--- config.mk ---
export PLATFORM = ihp-sg13g2
export DESIGN_NAME = univ_reg_ne
export DESIGN_NICKNAME = d
export VERILOG_FILES = /design/src/rtl/univ_reg_ne_pkg.sv /design/src/rtl/univ_reg_cell.sv /design/src/rtl/univ_reg_ne.sv
export SDC_FILE = /design/constraint.sdc
export NUM_CORES = 1
export LEC_CHECK = 0
export BUFFER_PORTS_ARGS = -buffer_cell sg13g2_buf_4
export CORE_AREA = 20 20 83 86
export CTS_CLUSTER_DIAMETER = 80
export DETAILED_ROUTE_END_ITERATION = 6
export DIE_AREA = 0 0 103 106
export SLEW_MARGIN = 20
export SYNTH_ARGS = -nofsm -noshare
export SYNTH_HDL_FRONTEND = slang
export SYNTH_SLANG_ARGS = --single-unit
--- constraint.sdc ---
create_clock -name C -period 1.4 [get_ports C]
set_clock_uncertainty 0.2 [all_clocks]
set_input_delay 0.07 -clock C [delete_from_list [all_inputs] [get_ports C]]
set_output_delay 0.07 -clock C [all_outputs]
set_load 0.005 [all_outputs]
--- src/rtl/univ_reg_ne_pkg.sv ---
// Shared constants for the falling-edge universal register: operation codes
// and the default register width.
package univ_reg_ne_pkg;

  localparam int DEFAULT_WIDTH = 4;

  localparam logic [2:0] MODE_HOLD = 3'b000;
  localparam logic [2:0] MODE_LOAD = 3'b001;
  localparam logic [2:0] MODE_SHL  = 3'b010;
  localparam logic [2:0] MODE_SHR  = 3'b011;
  localparam logic [2:0] MODE_ROL  = 3'b100;
  localparam logic [2:0] MODE_ROR  = 3'b101;
  localparam logic [2:0] MODE_INC  = 3'b110;
  localparam logic [2:0] MODE_DEC  = 3'b111;

endpackage

--- src/rtl/univ_reg_cell.sv ---
// One bit of the universal register: 8:1 next-state mux feeding a falling-edge
// flip-flop whose async clear/preset is picked by RST_BIT.
module univ_reg_cell
  import univ_reg_ne_pkg::*;
#(
  parameter logic RST_BIT = 1'b0
) (
  input  logic       C,
  input  logic       RE,
  input  logic       EN,
  input  logic [2:0] MODE,
  input  logic       ld,
  input  logic       shl,
  input  logic       shr,
  input  logic       rol,
  input  logic       ror,
  input  logic       inc,
  input  logic       dec,
  output logic       q,
  output logic       qn
);

  logic nxt;

  always_comb begin
    nxt = q;
    if (EN) begin
      case (MODE)
        MODE_HOLD: nxt = q;
        MODE_LOAD: nxt = ld;
        MODE_SHL:  nxt = shl;
        MODE_SHR:  nxt = shr;
        MODE_ROL:  nxt = rol;
        MODE_ROR:  nxt = ror;
        MODE_INC:  nxt = inc;
        MODE_DEC:  nxt = dec;
        default:   nxt = q;
      endcase
    end
  end

  always_ff @(negedge C or negedge RE) begin
    if (!RE) q <= RST_BIT;
    else     q <= nxt;
  end

  // Derived from the stored bit so it stays the exact complement even when MODE is X.
  assign qn = ~q;

endmodule

--- src/rtl/univ_reg_ne.sv ---
// WIDTH-bit universal register (hold/load/shift/rotate/count), falling-edge
// clocked, with serial and terminal-count cascade pins.
module univ_reg_ne
  import univ_reg_ne_pkg::*;
#(
  parameter int               WIDTH   = DEFAULT_WIDTH,
  parameter logic [WIDTH-1:0] RST_VAL = '0
) (
  input  logic             C,
  input  logic             RE,
  input  logic             EN,
  input  logic [2:0]       MODE,
  input  logic [WIDTH-1:0] D,
  input  logic             SIL,
  input  logic             SIR,
  output logic [WIDTH-1:0] Q,
  output logic [WIDTH-1:0] Qnot,
  output logic             SOL,
  output logic             SOR,
  output logic             TC
);

  logic [WIDTH-1:0] q;
  logic [WIDTH-1:0] qn;
  logic [WIDTH-1:0] shl_v, shr_v, rol_v, ror_v, inc_v, dec_v;
  logic             inc_co, dec_bo;

  assign shl_v = {q[WIDTH-2:0], SIL};
  assign shr_v = {SIR, q[WIDTH-1:1]};
  assign rol_v = {q[WIDTH-2:0], q[WIDTH-1]};
  assign ror_v = {q[0], q[WIDTH-1:1]};

  // Ripple carry/borrow chains; the final carry/borrow doubles as the wrap flag.
  always_comb begin
    logic c, b;
    c = 1'b1;
    b = 1'b1;
    inc_v = '0;
    dec_v = '0;
    for (int i = 0; i < WIDTH; i++) begin
      inc_v[i] = q[i] ^ c;
      dec_v[i] = q[i] ^ b;
      c = c & q[i];
      b = b & ~q[i];
    end
    inc_co = c;
    dec_bo = b;
  end

  for (genvar i = 0; i < WIDTH; i++) begin : g_bit
    univ_reg_cell #(
      .RST_BIT (RST_VAL[i])
    ) u_cell (
      .C    (C),
      .RE   (RE),
      .EN   (EN),
      .MODE (MODE),
      .ld   (D[i]),
      .shl  (shl_v[i]),
      .shr  (shr_v[i]),
      .rol  (rol_v[i]),
      .ror  (ror_v[i]),
      .inc  (inc_v[i]),
      .dec  (dec_v[i]),
      .q    (q[i]),
      .qn   (qn[i])
    );
  end

  assign Q    = q;
  assign Qnot = qn;
  assign SOL  = q[WIDTH-1];
  assign SOR  = q[0];
  assign TC   = EN & (((MODE == MODE_INC) & inc_co) | ((MODE == MODE_DEC) & dec_bo));

endmodule
=== Word-level counts from Yosys, hierarchy flattened ===
Cells that the tools add are included.

* Bits in latches: 0
* Output and inout port bits: 11
* Register bits after elaboration: 4
* Memories: 0
* Logic and storage cells: 41
* Bits in writable memories: 0
* ROM bits: 0

* Shift operators: 0
* Div/mod/pow operators: 0
* Eq/ne operators: 7
* Multiply operators: 0
* Bitwise logic cells: 21
* Order comparisons: 0
* Add/subtract/negate cells: 0
* Multiplexer cells: 4
* Reduce and logical (&&, ||, !) cells: 5

{| class="wikitable"
|+ Operators by type and width
! cell !! number
|-
| 1-bit case mux with 5 select lines || 3
|-
| 3-bit equality test, second input constant || 4
|-
| 1-bit bitwise AND || 9
|-
| 3-bit by 2-bit equality test with 1-bit output, second input constant || 2
|-
| 1-bit case mux with 6 select lines || 1
|-
| 2-bit OR reduction || 3
|-
| 1-bit bitwise XOR || 6
|-
| 1-bit NOT || 5
|-
| 3-bit by 1-bit equality test with 1-bit output, second input constant || 1
|-
| 3-bit logical NOT || 1
|-
| 2-bit AND reduction || 1
|-
| 1-bit bitwise OR || 1
|}

=== Depth between registers and ports, before layout ===
Gate-level depths: netlist of the first run.

* Depth in word-level cells: 7
* Gate-level depth with buffers: 6
* Depth with buffers taken out: 5

=== Cells and area by module ===
Synthesis of the first run repeated with hierarchy kept, for this count alone.

* Cells, all modules: 86
* Area, all modules: 1017.9 sq um

{| class="wikitable"
|+ Modules (own cells, without submodules)
! module !! area an instance (sq um) !! seq. area each (sq um) !! cells each !! instances
|-
| univ_reg_cell || 208.7 || 49.0 || 17 || 4
|-
| univ_reg_ne || 183.3 || 0.0 || 18 || 1
|}

==> results of run 1 <==
[final timing paths]
| path | to | slack (ns) | depth (start not counted) |
|---|---|---|---|
| max | TC | -0.32 | 4 |
| min | TC | 0.20 | 5 |
| max reg2reg | g_bit[2].u_cell.q | 0.20 | 7 |
| min reg2reg | g_bit[2].u_cell.q | 0.27 | 4 |
| max in group asynchronous | g_bit[2].u_cell.q | 0.39 | 1 |
| min in group asynchronous | g_bit[3].u_cell.q | 0.58 | 1 |
[power by group through the flow]
stage | clock network [mW] | logic, mW | registers (mW)
final | 0.0944 | 0.384 | 0.204
after CTS | 0.0983 | 0.362 | 0.199
after global placement | 0.0148 | 0.244 | 0.195
after floorplan | 0.0148 | 0.120 | 0.205
after global routing | 0.106 | 0.417 | 0.205
after detailed placement | 0.0148 | 0.248 | 0.196
[layer usage]
metal / up-vias / part of all wire (%)
Metal4: 0 / 3.7
Metal1: 357 / -
Metal2: 296 / 53
Metal5: - / 0
Metal3: 16 / 44
[logic make-up (layout without fill, tap and decap cells)]
kind of cell | after synthesis | count (layout) | share of synthesized area, %
AO/OA/AOI/OAI | 23 | 23 | 26.7
AND/OR/NAND/NOR | 23 | 23 | 24.7
buffers and inverters | 19 | 73 | 19.6
flip-flops | 4 | 4 | 22.0
XOR/XNOR | 3 | 3 | 4.90
multiplexers | 1 | 1 | 2.04
[worst max-delay path, stage by stage, from the launching register on]
cell	delay (ns)
dfrbpq_2	0.20
nor2b_2	0.12
nand3_1	0.07
a21oi_1	0.09
buf_4	0.10
[per-stage QoR]
step	worst slack (ns)	hold slack, ns	TNS [ns]
after floorplan	-0.152	-0.00625	-0.517
after global placement	-0.241	0.181	-1.42
after detailed placement	-0.276	0.201	-1.55
after CTS	-0.337	0.202	-2.48
after global routing	-0.365	0.232	-2.73
final	-0.319	0.199	-2.15
[repair_timing]
action                                  4_1_cts  5_1_grt
resized for setup                            30       21
pin swaps                                     9        8
endpoints found under the setup margin       15       15
setup buffers                                10        8
cloned                                        0        0
[cell type report]
cell class / instances / share of cell area, %
flip-flops and latches: 4 / 11.5
clock buffers: 3 / 1.55
multi-input cells: 50 / 30.1
inverters: 7 / 3.61
clock inverters: 4 / 1.24
repair buffers: 59 / 52.0
[layout by cell type (no fill, tap or decap), drive strengths merged]
cell    Yosys  routed
buf        11      62
inv         8      11
a21oi       9       9
nand2       5       5
o21ai       5       5
a22oi       5       5
dfrbpq      4       4
nand2b      4       4
nand3       3       3
a221oi      3       3
nor2b       3       3
and2        3       3
xor2        2       2
nor3        2       2
nor2        2       2
nand3b      1       1
mux2        1       1
xnor2       1       1
a21o        1       1
==> metrics.md, run 1 <==
| Metric | Value |
|---|---|
| Die X | `roughly 100 um` |
| Worst setup path start | `g_bit[0].u_cell.q` |
| Routed vias | `669` |
| Layout fillers | `around 250` |
| Die height | `106 um` |
| Clock Latency Late Sink | `about 0.17 ns` |
| Drt wl/cell | `roughly 21 um` |
| Switching Fraction | `~28%` |
| Metal4 Use GR | `0%` |
| Data arrival time of the critical path | `approximately 1.5 ns` |
| CTS root buf | `buf_2` |
| DPL Wire Length | `2.02 mm` |
| Largest regs | `g_bit.u_cell.q: 4 flops` |
| Area growth from synthesis to layout | `98.0%` |
| GR Util Metal3 | `5.17%` |
| Die area | `0.0109 mm^2` |
| Largest register by flop count | `g_bit.u_cell.q` |
| HP Class | `input port to output port` |
| Placed Cells | `111` |
| Final WS setup | `-0.319 ns` |
| Tightest Pin Transition | `approximately 0.13 ns` |
| Drt initial violations | `66` |
| Distinct cells, synth | `24` |
| Post-synthesis average cell area | `12.2 um^2` |
| Final Util | `a little under half` |
| CP max FO | `3` |
| FF+latch area | `a little over 200 um^2` |
| Max cap viols | `0` |
| Final Hold Fails | `0` |
| Unrepaired setup endpoints after global routing | `yes` |
| Initial antenna violation count | `0` |
| N_diodes | `0` |
| CTS max path bufs | `2` |
| Rows | `16` |
| Net switching power | `between 0.15 and 0.2 mW` |
| Metal3 wire length | `around 1.2 mm` |
| Cts bufs inserted | `3` |
| First-pass DRT Iterations | `4` |
| Failing checks | `setup timing` |
| # setup viols final | `15` |
| Status | `finished, violations left` |
| Synth Net Count | `85` |
| TritonCTS clock tree | `built` |
| PortBufs | `22` |
| Area occupied by multi-input gates | `between 500 and 600 um^2` |
| Gr usage total | `under 10%` |
| Setup CP Type | `flop to output port` |
| Vias in the first global route | `between 600 and 700` |
| Initial Util | `23.6%` |
| Metal4 WL post-DR | `around 97 um` |
| RePlAce Congestion | `between 0.5 and 0.6` |
| Worst vdd ir | `7380 uV` |
| Largest net degree at the start of global routing | `9` |
| Htree depth | `1` |
| Worst setup SP type | `flop` |
| Tapcells inserted | `0` |
| Register area share after synthesis | `~22%` |
| Synth Register Bits | `4` |
| Synth Flop Type | `dfrbpq_1` |
| Share of layout cells above drive strength 1 | `around two fifths` |
| Top-count cell post-synth | `a21oi_1` |
| Final Max Slew Viols | `0` |
| Int Power | `0.488 mW` |
| Max-fanout violation count | `0` |
| Drt total wl | `approximately 2.6 mm` |
| Metal2 WL | `about 1.4 mm` |
| Total Nets Final | `~140` |
| Post-Layout Inst Area | `~0.0018 mm^2` |
| Crit Reg-Reg Startpoint | `g_bit[1].u_cell.q` |
| Via/cell ratio | `~5.3` |
| Clock network power share | `about 14%` |
| Worst slew margin | `a little over nine tenths` |
| CTS Hold Buffers Added | `0` |
| Mapped Cells | `73` |
| Synth top area cells | `dfrbpq_1 22%, a21oi_1 9.2%, buf_8 8.0%` |
| Post-synthesis instance area | `roughly 900 um^2` |
| Post-synth top area share | `between 20 and 25%` |
| Yosys warning total | `1` |
| Layout Cells excl Fill | `approximately 130` |
| Overflow after GRT | `0` |
| IO Pins | `23` |
| First-pass GRT wire length | `around 4.4 mm` |
| Busiest grt layer | `Metal2` |
| Required time worst endpoint | `1.13 ns` |
| CTS Sinks | `4` |
| Clock transition at path regs | `approximately 0.020 ns` |
| Combinational power share | `between 50% and 60%` |
| GR Util Metal2 | `a little over 10%` |
| Max reg flops | `4` |
| Residual DRC count | `0` |
| Sequential share of power | `29.9%` |
| Core region area | `around 0.0038 mm^2` |
| Setup crit end kind | `output port` |
| Cell accounting for the most synthesized area | `dfrbpq_1` |
| Antenna Nets Post-Route | `0` |
| Area of placed instances | `between 0.001 and 0.0015 mm^2` |
| Design Power | `0.682 mW` |
| Pleak | `between 100 and 150 nW` |
| Power per cell area | `about 390 mW/mm^2` |
| Commonest cells in the netlist | `9 x a21oi_1, 8 x buf_1, 7 x inv_1` |
| Hold path startpoint | `EN` |
(Power assumes the default switching activity.)
==> run 2: changes to the inputs <==
--- a/config.mk
+++ b/config.mk
@@ -10,6 +10,8 @@
 export CTS_CLUSTER_DIAMETER = 80
 export DETAILED_ROUTE_END_ITERATION = 6
 export DIE_AREA = 0 0 103 106
+export GPL_TIMING_DRIVEN = 0
+export REMOVE_ABC_BUFFERS = 1
 export SLEW_MARGIN = 20
 export SYNTH_ARGS = -nofsm -noshare
 export SYNTH_HDL_FRONTEND = slang
==> metrics.md, run 2 (same netlist as run 1, synthesis figures left out) <==
| Metric | Value |
|---|---|
| Status | `finished, violations left` |
| Failing checks | `setup timing` |
| Most frequent cells in the layout | `13 x buf_4, 13 x buf_1, 11 x buf_8` |
| Pleak | `144 nW (+1.1%)` |
| IO Pins | `23 (unchanged)` |
| Initial Util | `23.6% (unchanged)` |
| PortBufs | `22 (unchanged)` |
| Setup crit end kind | `output port` |
| Max reg flops | `4 (unchanged)` |
| Total Nets Final | `131 (-7.1%)` |
| Critical R2R Capture | `g_bit[2].u_cell.q` |
| Net switching power | `0.204 mW (+5.5%)` |
| WHS Endpoint | `TC` |
| CTS Sinks | `4 (unchanged)` |
| Rows | `16 (unchanged)` |
| Power per cell area | `384 mW/mm^2 (-0.86%)` |
| Clock network power share | `14.3% (+0.5 points)` |
| Sequential share of power | `28.8% (-1.1 points)` |
| First-pass DRT Iterations | `4 (unchanged)` |
| Required time worst endpoint | `1.13 ns (about the same)` |
| CP max FO | `3 (unchanged)` |
| Routed vias | `646 (-3.4%)` |
| Layout Cells excl Fill | `117 (-7.9%)` |
| # setup viols final | `15 (unchanged)` |
| Gr usage total | `3.74% (+0.048 points)` |
| Largest regs | `g_bit.u_cell.q: 4 flops` |
| N_diodes | `0 (unchanged)` |
| Vias in the first global route | `660 (-3.9%)` |
| Cells along the critical path | `nor2b_2, nand3_1, a21oi_2, buf_8` |
| Final Max Slew Viols | `0 (unchanged)` |
| Tapcells inserted | `0 (unchanged)` |
| Initial antenna violation count | `0 (unchanged)` |
| CTS max path bufs | `2 (unchanged)` |
| TritonCTS clock tree | `built` |
| Drt total wl | `2.98 mm (+13%)` |
| Max-fanout violation count | `0 (unchanged)` |
| CP max stage cell | `dfrbpq_2` |
| Layout fillers | `229 (-7.7%)` |
| Final WS setup | `-0.363 ns (-0.0442 ns)` |
| Tightest Pin Transition | `0.181 ns (+0.0483 ns)` |
| Highest metal used | `Metal4` |
| Placed Cells | `91 (-18%)` |
| Worst setup path start | `g_bit[0].u_cell.q` |
| Share of layout cells above drive strength 1 | `47.0% (+7.6 points)` |
| Worst hold path depth | `4 (-1)` |
| Die X | `103 um (unchanged)` |
| Max cap viols | `0 (unchanged)` |
| Metal4 WL post-DR | `24 um (-75%)` |
| Via/cell ratio | `5.52 (+4.8%)` |
| Combinational power share | `56.8% (+0.5 points)` |
| Overflow after GRT | `0 (unchanged)` |
| Drt initial violations | `20 (-70%)` |
| Worst slew margin | `92.8% (-1.9 points)` |
| Antenna Nets Post-Route | `0 (unchanged)` |
| Pre-CTS worst setup slack | `-0.460 ns (-0.185 ns)` |
| Design Power | `0.699 mW (+2.5%)` |
| Final Hold Fails | `0 (unchanged)` |
| Clock Latency Late Sink | `0.18 ns (about the same)` |
| Unrepaired setup endpoints after global routing | `yes` |
| Worst vdd ir | `2860 uV (-61%)` |
| Die area | `0.0109 mm^2 (unchanged)` |
| Int Power | `0.495 mW (+1.3%)` |
| CTS Hold Buffers Added | `0 (unchanged)` |
| Fin Hold WS | `0.162 ns (-0.0364 ns)` |
| Worst setup SP type | `flop` |
| Switching Fraction | `29.2% (+0.82 points)` |
| Max stage delay on crit path | `0.21 ns (about the same)` |
| Largest net degree at the start of global routing | `9 (unchanged)` |
| DPL Wire Length | `1.85 mm (-8.7%)` |
| R2R Setup Slk | `0.16 ns (-0.04 ns)` |
| Hold path startpoint | `EN` |
| Metal3 wire length | `1.31 mm (+13%)` |
| Drt wl/cell | `25.5 um (+22%)` |
| CTS root buf | `buf_2` |
| Data arrival time of the critical path | `1.49 ns (+0.04 ns)` |
| RePlAce Congestion | `0.555 (+5.4%)` |
| Htree depth | `1 (unchanged)` |
| First-pass GRT wire length | `4.40 mm (+0.83%)` |
| Crit Reg-Reg Startpoint | `g_bit[1].u_cell.q` |
| Cts bufs inserted | `3 (unchanged)` |
| Residual DRC count | `0 (unchanged)` |
| Setup CP Type | `flop to output port` |
| Largest register by flop count | `g_bit.u_cell.q` |
| Core region area | `0.00377 mm^2 (unchanged)` |
| Metal2 WL | `1.64 mm (+18%)` |
| Clock transition at path regs | `0.02 ns (about the same)` |
| Area growth from synthesis to layout | `105%` |
| Register-to-Register Path Depth | `8 (+1)` |
| Setup TNS | `-2.53 ns (-0.381 ns)` |
| Die height | `106 um (unchanged)` |
| HP Class | `input port to output port` |
run 2: cell types whose count changed in the layout (fill, tap and decap cells not counted), sizes merged:
cell | previous run | this run
buf | 62 | 52
run 2: through the flow:
step / area (um^2) / utilization (%)
after floorplan: 760 / -
after global placement: 1080 / 28.6
after detailed placement: 1130 / 30.0
after CTS: 1670 / 44.2
after global routing: 1820 / 48.2
final: 1820 / 48.2
run 2: metal layers:
layer   up-vias  track usage (%)
Metal1      335                -
Metal2      305             9.20
Metal3        6             6.19
Metal4        0                0
Metal5        -                0
run 2: timing repair:
item | in CTS | in global routing
setup buffers | 14 | 7
pin swaps | 11 | 8
gates resized for setup | 46 | 18
setup endpoints to repair | 15 | 15
run 2: area by class of cell:
cell class / instances / area (um^2) / share of cell area, %
Timing Repair Buffer: 49 / 978 / 53.7
Multi-Input combinational cell: 50 / 533 / 29.3
Sequential cell: 4 / 203 / 11.2
Inverter: 7 / 56.2 / 3.09
Clock buffer: 3 / 27.2 / 1.50
Clock inverter: 4 / 21.8 / 1.20
run 2: worst max path at each step:
stage	slack [ns]	to	cells past startpoint
global placement	-0.33	TC	4
finish	-0.36	TC	4
global route	-0.45	TC	5
CTS	-0.40	TC	5
detailed placement	-0.46	g_bit[2].u_cell.q	7
floorplan	-0.16	TC	3
run 2: critical path, delay by kind of cell (launching register included):
kind / cells / cell delay (ns)
AOI/OAI and AO/OA: 1 / 0.09
buffers and inverters: 1 / 0.09
DFF: 1 / 0.21
and+or+nand+nor: 2 / 0.24
run 2: power groups by stage:
stage                     logic, mW  clock network, mW  registers, mW
final                         0.397              0.100          0.202
after global routing          0.424              0.111          0.203
after CTS                     0.333             0.0970          0.202
after detailed placement      0.210             0.0148          0.199
after global placement        0.186             0.0148          0.213
after floorplan              0.0801             0.0148          0.204
